$ cat src/rtl/alu_pkg.sv
// alu_pkg: shared widths, result word type and a constant clog2 helper.
package alu_pkg;
  localparam int DATA_SIZE = 16;
  typedef logic [DATA_SIZE:0] res_word_t;
  function automatic int clog2(input int v);
    int r;
    for (r = 0; (1 << r) < v; r++) ;
    return r;
  endfunction
endpackage

$ cat src/rtl/fifo_mem_2p.sv
// fifo_mem_2p: register array with one synchronous write port and one asynchronous read port.
module fifo_mem_2p #(
  parameter int W     = 17,
  parameter int DEPTH = 4,
  parameter int AW    = 2
) (
  input  logic          clk,
  input  logic          we_i,
  input  logic [AW-1:0] waddr_i,
  input  logic [W-1:0]  wdata_i,
  input  logic [AW-1:0] raddr_i,
  output logic [W-1:0]  rdata_o
);
  logic [W-1:0] mem_q [DEPTH];
  always_ff @(posedge clk)
    if (we_i) mem_q[waddr_i] <= wdata_i;
  assign rdata_o = mem_q[raddr_i];
endmodule

$ cat src/rtl/alu_result_fifo.sv
// alu_result_fifo: FWFT result buffer for adder {c_out, s} words.
// Occupancy lives in count; ready is registered from next count so it never sees res_ready combinationally.
module alu_result_fifo #(
  parameter int DATA_SIZE = alu_pkg::DATA_SIZE,
  parameter int DEPTH     = 4,
  parameter int CNT_W     = alu_pkg::clog2(DEPTH + 1)
) (
  input  logic                 clk,
  input  logic                 rst_n,
  input  logic [DATA_SIZE-1:0] s,
  input  logic                 c_out,
  input  logic                 valid_f_res,
  output logic                 ready_t_res,
  output logic [DATA_SIZE:0]   res_data,
  output logic                 res_valid,
  input  logic                 res_ready,
  output logic [CNT_W-1:0]     count,
  output logic                 full,
  output logic                 empty
);
  localparam int PW = alu_pkg::clog2(DEPTH);
  logic [PW-1:0] wr_ptr_q, wr_ptr_d, rd_ptr_q, rd_ptr_d;
  logic [CNT_W-1:0] count_q, count_d;
  logic ready_q, push, pop;
  logic [DATA_SIZE:0] rd_data;
  assign push = valid_f_res & ready_q;
  assign pop  = res_valid & res_ready;
  always_comb begin
    wr_ptr_d = wr_ptr_q + PW'(push);
    rd_ptr_d = rd_ptr_q + PW'(pop);
    count_d  = count_q + CNT_W'(push) - CNT_W'(pop);
  end
  always_ff @(posedge clk or negedge rst_n)
    if (!rst_n) begin
      wr_ptr_q <= '0;
      rd_ptr_q <= '0;
      count_q  <= '0;
      ready_q  <= 1'b0;
    end else begin
      wr_ptr_q <= wr_ptr_d;
      rd_ptr_q <= rd_ptr_d;
      count_q  <= count_d;
      ready_q  <= count_d != CNT_W'(DEPTH);
    end
  fifo_mem_2p #(.W(DATA_SIZE + 1), .DEPTH(DEPTH), .AW(PW)) u_mem (
    .clk     (clk),
    .we_i    (push),
    .waddr_i (wr_ptr_q),
    .wdata_i ({c_out, s}),
    .raddr_i (rd_ptr_q),
    .rdata_o (rd_data)
  );
  assign count       = count_q;
  assign full        = count_q == CNT_W'(DEPTH);
  assign empty       = count_q == '0;
  assign res_valid   = !empty;
  assign res_data    = empty ? '0 : rd_data;
  assign ready_t_res = ready_q;
endmodule

$ cat config.mk
export PLATFORM = ihp-sg13g2
export DESIGN_NAME = alu_result_fifo
export DESIGN_NICKNAME = d
export VERILOG_FILES = /design/src/rtl/alu_pkg.sv /design/src/rtl/fifo_mem_2p.sv /design/src/rtl/alu_result_fifo.sv
export SDC_FILE = /design/constraint.sdc
export NUM_CORES = 1
export LEC_CHECK = 0
export BUFFER_PORTS_ARGS = -buffer_cell sg13g2_buf_2
export CELL_PAD_IN_SITES_DETAIL_PLACEMENT = 0
export CELL_PAD_IN_SITES_GLOBAL_PLACEMENT = 1
export CORE_AREA = 18 18 139 130
export CTS_BUF_LIST = sg13g2_buf_8
export CTS_CLUSTER_DIAMETER = 30
export DETAILED_ROUTE_END_ITERATION = 6
export DIE_AREA = 0 0 157 148
export GPL_ROUTABILITY_DRIVEN = 0
export GPL_TIMING_DRIVEN = 1
export PLACE_DENSITY = 0.8
export RECOVER_POWER = 25
export SYNTH_ARGS = -nofsm -noshare
export SYNTH_HDL_FRONTEND = slang
export SYNTH_SLANG_ARGS = --single-unit
$ cat constraint.sdc
create_clock -name clk -period 1.9 [get_ports clk]
set_input_delay 0.095 -clock clk [delete_from_list [all_inputs] [get_ports clk]]
set_output_delay 0.095 -clock clk [all_outputs]
set_load 0.03 [all_outputs]
Word level (Yosys, flattened, before mapping)
Memory sizes are Yosys's and may differ from the RTL's.
Index checks and enable logic that the tools add are counted.

operators by class
  add/subtract/negate cells = 4
  eq/ne operators = 2
  multiplexer cells = 3
  bitwise gates (word level) = 2
  reduce and logical (&&, ||, !) cells = 2

operators with widths
  operator                                     number
  two-way mux 17 bit                           1
  adder 2 x 1 -> 2 bit                         2
  adder 3 x 1 -> 3 bit                         1
  equality test 3 bit (second input constant)  1
  zero test 3 bit                              1
  != test 3 bit (second input constant)        1
  subtractor 3 x 1 -> 3 bit                    1
  AND 1 bit                                    2
  two-way mux 1 bit                            2
  zero test 1 bit                              1

storage, ports and cells
  flip-flop bits (word level) = 8
  memory bits (writable) = 68
  input bits = 21
  output and inout bits = 24
  memories kept = 1

memories
  name         words  width  read ports  clocked after memory_dff  write ports  RTL line           source
  u_mem.mem_q  4      17     1           0                         1            fifo_mem_2p.sv:14  logic [W-1:0] mem_q [DEPTH];

Longest topological paths before layout
Gate-level depths: netlist (run 1).

  word-level depth = 5
  depth in mapped cells = 5
  depth with buffers taken out = 4

Hierarchy
Synthesis (run 1) repeated with hierarchy kept, for this count alone.

unflattened totals
  cell total of the unflattened synthesis = 240
  area, all modules = 6473.8 um^2

modules (own cells, without submodules)
  module           instances  cells an instance  area an instance (um^2)  seq. area each (um^2)
  fifo_mem_2p      1          170                5443.2                   3331.2
  alu_result_fifo  1          70                 1030.6                   391.9

Least setup slack after synthesis (run 1)
No wires, ideal clock.

  path kind = reg-to-output
  start point = reg count_q[0], in the netlist count[0]
  end point = out res_data[10]
  data arrival time = 1.296 ns
  path slack = 0.509 ns
  cell stages (with the launch flop) = 6
  buffers on the path = 2
  cells stage by stage = dfrbpq_1 nor3_1 inv_1 buf_1 buf_1 and2_1

between the ends
  cells in the longest elaborated chain, start to end = 2

ends and longest elaborated chain
  element                 RTL line               source
  start, declared         alu_result_fifo.sv:23  logic [CNT_W-1:0] count_q, count_d;
  start signal, assigned  alu_result_fifo.sv:42  count_q <= count_d;
  zero test 3 bit         alu_result_fifo.sv:55  assign empty = count_q == '0;
  net empty               alu_result_fifo.sv:19  output logic empty
  two-way mux 17 bit      alu_result_fifo.sv:57  assign res_data = empty ? '0 : rd_data;
  end, declared           alu_result_fifo.sv:14  output logic [DATA_SIZE:0] res_data,

The timed path passes the listed nets, and every way through them passes these cells.

Final worst setup path (run 1)
  start point = reg rd_ptr_q[0]
  end point = out res_data[12]

between the ends
  cells in the longest elaborated chain, start to end = 2

ends and longest elaborated chain
  element                 RTL line               source
  start, declared         alu_result_fifo.sv:22  logic [PW-1:0] wr_ptr_q, wr_ptr_d, rd_ptr_q, rd_ptr_d;
  start signal, assigned  alu_result_fifo.sv:41  rd_ptr_q <= rd_ptr_d;
  memory (4 x 17 bit)     -
  two-way mux 17 bit      alu_result_fifo.sv:57

No other way between the ends.

==> flow_metrics.env, run 1 <==
export IMPL_setup_viol=0
export IMPL_place_inst=347
export IMPL_grt_max_degree=17
export IMPL_worstSkewPairLatency_ps=230
export IMPL_avgSynthCellArea_sq_um=27.58
export IMPL_required_ps=1800
export IMPL_maxSlewViolCount=0
export IMPL_holdWs_ps=76.98
export IMPL_wl_metal3_mm=4.264
export IMPL_cts_resized_gates=0
export IMPL_cts_hold_buf=0
export IMPL_cts_tree="done"
export IMPL_clk_path_buf_depth=2
export IMPL_drc=0
export IMPL_worst_ir_drop_vdd_v=0.007129
export IMPL_synth_top_area_share_pct=58.20
export IMPL_drt_first_iter_violations=60
export IMPL_regArea_sq_um=3723
export IMPL_grt_pass1_wl_mm=15.09
export IMPL_ys_seq_area_share_pct=58.20
export IMPL_insertedDiodeCount=0
export IMPL_ant_nets=0
export IMPL_htreeDepth=4
export IMPL_netlist_instances=232
export IMPL_ys_flop_type="dfrbpq_1"
export IMPL_arrival_ps=1450
export IMPL_rrSetupSlack_ps=390
export IMPL_fp_row_count=29
export IMPL_num_io_pins=45
export IMPL_grt_overflow=0
export IMPL_vias=2053
export IMPL_rsz0062_at_grt="no"
export IMPL_power_leakage_uw=0.3955
export IMPL_clock_fmax_ghz=0.6482
export IMPL_ys_ff_latch=76
export IMPL_fin_ws_ps=357.4
export IMPL_cpPeakStageDelay_ps=360
export IMPL_slew_headroom_pct=76.53
export IMPL_die_w_microns=157
export IMPL_synth_common_cells="dfrbpq_1, mux2_1, and2_1, mux4_1, mux2_2"
export IMPL_placed_area_sq_um=7239
export IMPL_antenna_found_initial=0
export IMPL_synth_area_top_cells="dfrbpq_1, mux2_1, mux4_1"
export IMPL_cap_violations=0
export IMPL_syn_to_final_growth_pct=19.23
export IMPL_postCtsSetupRepairBufs=0
export IMPL_fin_nets=387
export IMPL_path_clk_slew_ps=30
export IMPL_fin_skew_ps=7.348
export IMPL_core_area_sq_um=13210
export IMPL_port_buffers=44
export IMPL_cp_max_fo=7
export IMPL_tns_ps=0
export IMPL_start_util_pct=48.44
export IMPL_critical_path_cell_chain="buf_1 > mux4_1 > and2_1 > buf_2"
export IMPL_hold_depth=3
export IMPL_violations="max-fanout violations"
export IMPL_syn_area_sq_um=6398
export IMPL_dr_pass1_iters=6
export IMPL_die_y_microns=148
export IMPL_clock_sinks=76
export IMPL_n_tap_cell=0
export IMPL_fillers=683
export IMPL_hold_viol=0
export IMPL_outcome="finished with violations"
export IMPL_critPathSlowestCell="buf_1"
export IMPL_worstSetupPathType="reg2out"
export IMPL_drive_gt1_share_pct=20.11
export IMPL_fin_cells=368
export IMPL_hold_path_class="in2reg"
export IMPL_dp_hpwl_mm=7.122
export IMPL_drv_fanout=1
export IMPL_p_per_area_nw_per_um2=917.8
export IMPL_die_area_sq_um=23240
export IMPL_grt_pass1_vias=2246
export IMPL_wl_per_cell_microns=26.35
export IMPL_finalCritPeriodShare_pct=81.19
export IMPL_cts_buffers=17
export IMPL_end_kind="primary output"
export IMPL_rr_worst_depth=4
export IMPL_wl_metal4_microns=86
export IMPL_synth_warnings=1
export IMPL_grt_usage_pct=6.026
export IMPL_min_period_ps=1543
export IMPL_place_worst_setup_slack_ps=695.8
export IMPL_viasPerCell=5.579
export IMPL_fin_area_sq_um=7628
export IMPL_worst_pin_slew_ps=588.6
export IMPL_wl_metal2_mm=5.346
export IMPL_routed_top_layer="Metal4"
export IMPL_multi_input_area_sq_um=2449
export IMPL_cts_root_buffer_cell="buf_8"
export IMPL_yosysMostFrequentCell="dfrbpq_1"
export IMPL_drt_total_wl_mm=9.697
export IMPL_critPathLaunchType="register"
export IMPL_synth_top_area_cell="dfrbpq_1"
export IMPL_synth_cell_types=29
==> cell type report <==
cell class                 count  share of cell area (%)
tie                           68                   6.470
sequential                    76                   48.81
inverter                       4                  0.2854
clock inverter                 4                  0.2854
clock buffer                  17                   5.257
multi-input combinational    138                   32.11
timing repair buffer          61                   6.779
==> worst max-delay path, delay by kind of cell (launching register included) <==
| family | cells | cell delay (ps) |
|---|---|---|
| flops | 1 | 350 |
| buf+inv | 2 | 470 |
| mux | 1 | 310 |
| simple gates | 1 | 90 |
==> kinds of logic (layout without fill, tap and decap cells) <==
family,after synthesis,in the layout,synth area share (%)
buffers and inverters,17,86,3.063
xor gates and xnor gates,7,7,1.588
AOI/OAI and AO/OA,4,4,0.6523
DFF,76,76,58.20
other,1,68,0.1134
and+or+nand+nor,42,42,6.580
muxes,85,85,29.81
==> state kept, by name (all words and copies together), names as in the netlist <==
signal       cells
ready_t_res      1
wr_ptr_q         2
u_mem.mem_q     68
rd_ptr_q         2
count            3
==> placed cells by master, fill, tap and decap left out, types with 8 or more instances in the layout <==
cell / synthesis / layout
tiehi: 1 / 68
buf_8: 3 / 17
inv_1: 4 / 8
mux2_1: 54 / 54
mux4_1: 17 / 17
buf_1: 5 / 20
mux2_2: 14 / 14
buf_2: 1 / 41
and2_1: 21 / 21
dfrbpq_1: 76 / 76
==> power breakdown <==
part | internal (uW) | total [uW] | switching, uW
clock network | 656 | 1070 | 412
logic | 1340 | 2360 | 1020
registers | 3260 | 3570 | 311
total | 5260 | 7000 | 1740
==> per-layer routing <==
layer / track usage, % / vias up
Metal1: - / 1126
Metal4: 0 / 0
Metal3: 9.617 / 21
Metal5: 0 / -
Metal2: 15.06 / 906
==> path summary, 6_finish.rpt <==
check / from / to
max in group asynchronous: rst_n / rd_ptr_q[0]
worst max-delay path: rd_ptr_q[0] / res_data[12]
worst min-delay path: res_ready / rd_ptr_q[1]
min in group asynchronous: rst_n / count[2]
worst max register to register: ready_t_res / u_mem.mem_q[2][5]
worst min register to register: wr_ptr_q[0] / wr_ptr_q[0]
==> metrics by stage <==
stage | util [%] | total power, uW
after detailed placement | 54.82 | 6013
after CTS | 58.02 | 7103
after floorplan | - | 5398
final | 57.76 | 7001
after global routing | 57.76 | 7354
after global placement | 54.82 | 5977
(Power assumes the default switching activity.)
==> run 2, diff against run 1 <==
- ABC_AREA: default -> 1
- CORE_AREA: 18 18 139 130 -> 18 18 151 141
- DIE_AREA: 0 0 157 148 -> 0 0 169 159
- PLACE_DENSITY: 0.8 -> 0.77
- clock period: 1.9 -> 1.35 ns (I/O delays scaled with it)
==> run 2 against run 1 <==
Compared with the run above:
- critical path type unchanged
- non-clock buffer count rose by 24
- power rose by 38%
- the run still ends with max-fanout violations unresolved
- final area rose by 4.6%
- via count rose by 42%
- worst hold slack got worse by 5.4 ps
- core utilization fell by 7.9 points
- largest cell class unchanged
- global-route usage barely moved
- count of clock-buffer cells in the layout did not move
- synthesized cell count rose by 77%
- register-to-register slack got worse by 230 ps
- sequential share of layout area fell by 2.2 points
==> flow_metrics.env, run 2 <==
export IMPL_drive_gt1_share_pct=13.37
export IMPL_synth_warnings=1
export IMPL_ant_nets=0
export IMPL_netlist_instances=411
export IMPL_ys_ff_latch=76
export IMPL_ys_seq_area_share_pct=57.27
export IMPL_viasPerCell=5.214
export IMPL_critical_path_top_delay_family="buffers and inverters"
export IMPL_drc=0
export IMPL_critPathSlowestCell="dfrbpq_1"
export IMPL_setup_viol=0
export IMPL_p_per_area_nw_per_um2=1213
export IMPL_critical_path_cell_chain="nor2_2 > nand2_2 > inv_1 > buf_2 > a21oi_1 > buf_2"
export IMPL_grt_usage_pct=6.074
export IMPL_outcome="finished with violations"
export IMPL_grt_max_degree=17
export IMPL_hold_path_class="in2reg"
export IMPL_fin_ws_ps=125.7
export IMPL_syn_to_final_growth_pct=22.77
export IMPL_n_tap_cell=0
export IMPL_fin_nets=580
export IMPL_die_area_sq_um=26870
export IMPL_cts_buffers=17
export IMPL_finalCritPeriodShare_pct=90.69
export IMPL_dp_hpwl_mm=8.465
export IMPL_grt_pass1_wl_mm=18.40
export IMPL_cp_max_fo=8
export IMPL_end_kind="primary output"
export IMPL_worstSetupPathType="reg2out"
export IMPL_die_y_microns=159
export IMPL_holdWs_ps=71.62
export IMPL_antenna_found_initial=0
export IMPL_min_period_ps=1224
export IMPL_clock_sinks=76
export IMPL_core_area_sq_um=16020
export IMPL_critPathBufInv=3
export IMPL_cpPeakStageDelay_ps=230
export IMPL_crit_top_cell="buf_2"
export IMPL_power_leakage_uw=0.5352
export IMPL_wl_metal2_mm=5.840
export IMPL_rrSetupSlack_ps=160
export IMPL_fin_skew_ps=2.417
export IMPL_synth_area_top_cells="dfrbpq_1, o21ai_1, nand2_1"
export IMPL_worst_pin_slew_ps=260.3
export IMPL_required_ps=1280
export IMPL_wl_per_cell_microns=20.29
export IMPL_drt_first_iter_violations=81
export IMPL_synth_common_cells="o21ai_1, dfrbpq_1, nand2_1, inv_1"
export IMPL_drt_total_wl_mm=11.38
export IMPL_start_util_pct=40.57
export IMPL_hold_viol=0
export IMPL_final_common_cell="o21ai_1"
export IMPL_place_worst_setup_slack_ps=276.9
export IMPL_wl_metal4_microns=115
export IMPL_violations="max-fanout violations"
export IMPL_cap_violations=0
export IMPL_top_register="u_mem.mem_q"
export IMPL_fillers=976
export IMPL_syn_area_sq_um=6501
export IMPL_ys_flop_type="dfrbpq_1"
export IMPL_cts_tree="done"
export IMPL_synth_top_area_share_pct=57.27
export IMPL_placed_area_sq_um=7577
export IMPL_multi_input_area_sq_um=2362
export IMPL_fp_row_count=32
export IMPL_largest_register_ffs=68
export IMPL_maxSlewViolCount=0
export IMPL_yosysMostFrequentCell="o21ai_1"
export IMPL_grt_pass1_vias=3085
export IMPL_regArea_sq_um=3723
export IMPL_port_buffers=44
export IMPL_clk_path_buf_depth=2
export IMPL_synth_top_area_cell="dfrbpq_1"
export IMPL_critPathLaunchType="register"
export IMPL_htreeDepth=4
export IMPL_avgSynthCellArea_sq_um=15.82
export IMPL_worst_ir_drop_vdd_v=0.02871
export IMPL_slew_headroom_pct=89.62
export IMPL_insertedDiodeCount=0
export IMPL_clock_fmax_ghz=0.8168
export IMPL_die_w_microns=169
export IMPL_layout_common_cells="o21ai_1, nand2_1, dfrbpq_1"
export IMPL_postCtsSetupRepairBufs=0
export IMPL_grt_overflow=0
export IMPL_arrival_ps=1160
export IMPL_cts_root_buffer_cell="buf_8"
export IMPL_wl_metal3_mm=5.423
export IMPL_dr_pass1_iters=4
export IMPL_drv_fanout=1
export IMPL_num_io_pins=45
export IMPL_worstSkewPairLatency_ps=230
export IMPL_synth_cell_types=19
export IMPL_path_clk_slew_ps=30
export IMPL_vias=2925
export IMPL_fin_area_sq_um=7982
[run 2: cell count changes in the layout (fill, tap and decap cells not counted), moves of 21 or more]
cell	change
a21oi_1	+34
and2_1	-21
inv_1	+35
mux2_1	-54
nand2_1	+76
nand2b_1	+35
o21ai_1	+83
[run 2: metal layers]
| metal | share of wire (%) | up-vias | global-route usage [%] |
|---|---|---|---|
| Metal1 | - | 1624 | - |
| Metal2 | 51 | 1274 | 14.24 |
| Metal3 | 48 | 27 | 10.43 |
| Metal4 | 1.0 | 0 | 0 |
| Metal5 | 0 | - | 0 |
[run 2: final timing paths]
check / start / end / cells after the start
worst max-delay path: count[1] / res_data[12] / 6
worst min-delay path: s[10] / u_mem.mem_q[2][10] / 3
worst max register to register: ready_t_res / u_mem.mem_q[1][6] / 5
worst min register to register: u_mem.mem_q[0][3] / u_mem.mem_q[0][3] / 2
max in group asynchronous: rst_n / rd_ptr_q[0] / 1
min in group asynchronous: rst_n / ready_t_res / 1
[run 2: worst register-to-register path, stage by stage (launching register included)]
cell and delay [ps]:
dfrbpq_1 190, nand2_1 130, nor2b_1 160, nand2_1 280
buf_2 190, o21ai_1 110
[run 2: what timing repair did]
item                       4_1_cts  5_1_grt
resized for setup                0        5
hold buffers                     0        0
setup endpoints to repair        0       13
[run 2: cell families after synthesis]
kind of cell / synth area share, %
simple gates: 18.03
xor+xnor: 1.786
flops: 57.27
buf+inv: 6.056
other cells: 0.1116
compound gates: 16.75
[run 2: report_power, final]
group	total, uW	switching (uW)	internal (uW)
combinational	3350	2060	1290
sequential	4800	322	4480
clock	1530	603	924
total	9680	2980	6700
[run 2: stage by stage]
step                      utilization, %  setup TNS (ps)  power, uW  std cells
after floorplan                        -               0       7058        478
after global placement             47.28               0       8170        540
after detailed placement           47.28               0       8228        540
after CTS                          49.92               0       9790        561
after global routing               49.81          -5.526      10310        561
final                              49.81               0       9679        561
[run 2: area by class of cell]
class,instances,area share [%]
multi-input combinational,270,29.60
clock buffer,17,5.024
sequential,76,46.65
inverter,41,2.842
timing repair buffer,85,9.434
tie,68,6.183
clock inverter,4,0.2728
==> run 3, diff against run 2 <==
- CTS_BUF_LIST: sg13g2_buf_8 -> sg13g2_buf_4
==> run 3 against run 2 <==
Compared with the run above:
- the run still ends with max-fanout violations unresolved
- register-to-register slack worse by 20 ps
- first-iteration DRC count grew 38%
- sequential share of layout area is essentially flat
- critical path type unchanged
- largest power group unchanged
- highest routed layer is now Metal5
==> flow_metrics.env, run 3 (synthesis gave the netlist of run 2 again) <==
export IMPL_outcome="finished with violations"
export IMPL_violations="max-fanout violations"
export IMPL_clk_path_buf_depth=2
export IMPL_rr_worst_depth=5
export IMPL_regToRegStartpoint="ready_t_res"
export IMPL_required_ps=1280
export IMPL_die_y_microns=159
export IMPL_num_io_pins=45
export IMPL_cts_root_buffer_cell="buf_4"
export IMPL_ant_nets=0
export IMPL_hold_viol=0
export IMPL_slew_headroom_pct=89.41
export IMPL_cts_tree="done"
export IMPL_drt_first_iter_violations=112
export IMPL_dp_hpwl_mm=8.465
export IMPL_worstSetupPathType="reg2out"
export IMPL_r2r_end="u_mem.mem_q[1][6]"
export IMPL_hold_end="u_mem.mem_q[2][11]"
export IMPL_path_clk_slew_ps=40
export IMPL_fin_cells=568
export IMPL_largest_register_ffs=68
export IMPL_hold_start="s[11]"
export IMPL_worst_pin_slew_ps=265.7
export IMPL_arrival_ps=1150
export IMPL_cts_buffers=17
export IMPL_place_inst=540
export IMPL_fin_skew_ps=5.098
export IMPL_worstSkewPairLatency_ps=280
export IMPL_insertedDiodeCount=0
export IMPL_maxSlewViolCount=0
export IMPL_setup_viol=0
export IMPL_end_kind="primary output"
export IMPL_fin_nets=587
export IMPL_wl_per_cell_microns=19.95
export IMPL_core_area_sq_um=16020
export IMPL_worst_ir_drop_vdd_v=0.02958
export IMPL_hold_path_class="in2reg"
export IMPL_grt_max_degree=17
export IMPL_p_per_area_nw_per_um2=1152
export IMPL_viasPerCell=5.185
export IMPL_dr_pass1_iters=4
export IMPL_port_buffers=44
export IMPL_fp_row_count=32
export IMPL_cap_violations=0
export IMPL_final_common_cell="o21ai_1"
export IMPL_grt_overflow=0
export IMPL_drv_fanout=1
export IMPL_layout_common_cells="o21ai_1, nand2_1, dfrbpq_1"
export IMPL_clock_sinks=76
export IMPL_antenna_found_initial=0
export IMPL_grt_pass1_vias=3092
export IMPL_syn_to_final_growth_pct=22.75
export IMPL_layout_core_utilization_pct=49.80
export IMPL_clock_fmax_ghz=0.8217
export IMPL_grt_pass1_wl_mm=18.32
export IMPL_hold_depth=3
export IMPL_drt_total_wl_mm=11.33
export IMPL_cp_max_fo=7
export IMPL_start_util_pct=40.57
export IMPL_rrSetupSlack_ps=140
export IMPL_vias=2945
export IMPL_drc=0
export IMPL_htreeDepth=4
export IMPL_grt_usage_pct=5.997
export IMPL_die_w_microns=169
export IMPL_drive_gt1_share_pct=14.61
export IMPL_finalCritPeriodShare_pct=90.14
export IMPL_n_tap_cell=0
export IMPL_tns_ps=0
export IMPL_power_leakage_uw=0.5329
export IMPL_min_period_ps=1217
export IMPL_top_register="u_mem.mem_q"
export IMPL_critPathLaunchType="register"
export IMPL_die_area_sq_um=26870
export IMPL_rsz0062_at_grt="no"
[run 3: repair_timing]
item | CTS | global route
setup buffers | 0 | 0
endpoints found under the setup margin | 1 | 17
pin swaps | 0 | 1
endpoints found under the hold margin | 3 | 8
hold buffers | 2 | 5
gates resized for setup | 1 | 15
[run 3: worst max-delay path: stages, from the launching register on]
cell      delay (ps)
dfrbpq_1         180
buf_1            140
buf_2            140
nand2b_1          50
nand3_1           70
a21oi_1          130
buf_2            150
[run 3: layer usage]
layer / track usage [%] / wire length [microns] / share of wire (%) / vias up
Metal4: 0 / 95 / 0.84 / 2
Metal3: 10.54 / 5392 / 48 / 26
Metal1: - / - / - / 1630
Metal2: 13.76 / 5817 / 51 / 1287
Metal5: 0 / 29 / 0.26 / -
[run 3: where the power goes]
group | switching [uW] | internal (uW)
Sequential | 323 | 4470
Clock | 515 | 467
Combinational | 2060 | 1350
Total | 2900 | 6290
[run 3: area by class of cell]
class                   count  area (sq um)
flip-flops and latches     76          3723
tie cells                  68         493.5
clock inverters             4         21.77
multi-input cells         270          2368
fillers                   976          8045
repair buffers             92         898.1
clock buffers              17         246.8
inverters                  41         228.6
[run 3: worst max path at each step]
stage	start	endpoint	slack, ps
after global routing	rd_ptr_q[0]	res_data[14]	3
after detailed placement	ready_t_res	u_mem.mem_q[0][0]	280
after CTS	count[1]	res_data[1]	10
after global placement	ready_t_res	u_mem.mem_q[1][14]	300
final	rd_ptr_q[0]	res_data[4]	130
after floorplan	count[1]	res_data[10]	210
[run 3: through the flow]
stage               hold WS (ps)  instance area, sq um  power, uW  setup slack [ps]
finish                     20.40                  7980       9189             133.1
global route              0.5777                  7980       9815             2.545
CTS                        1.077                  7880       9235             11.47
detailed placement         278.6                  7577       8228             276.9
global placement           275.5                  7577       8170             303.2
floorplan                  164.5                  6987       7058             210.0
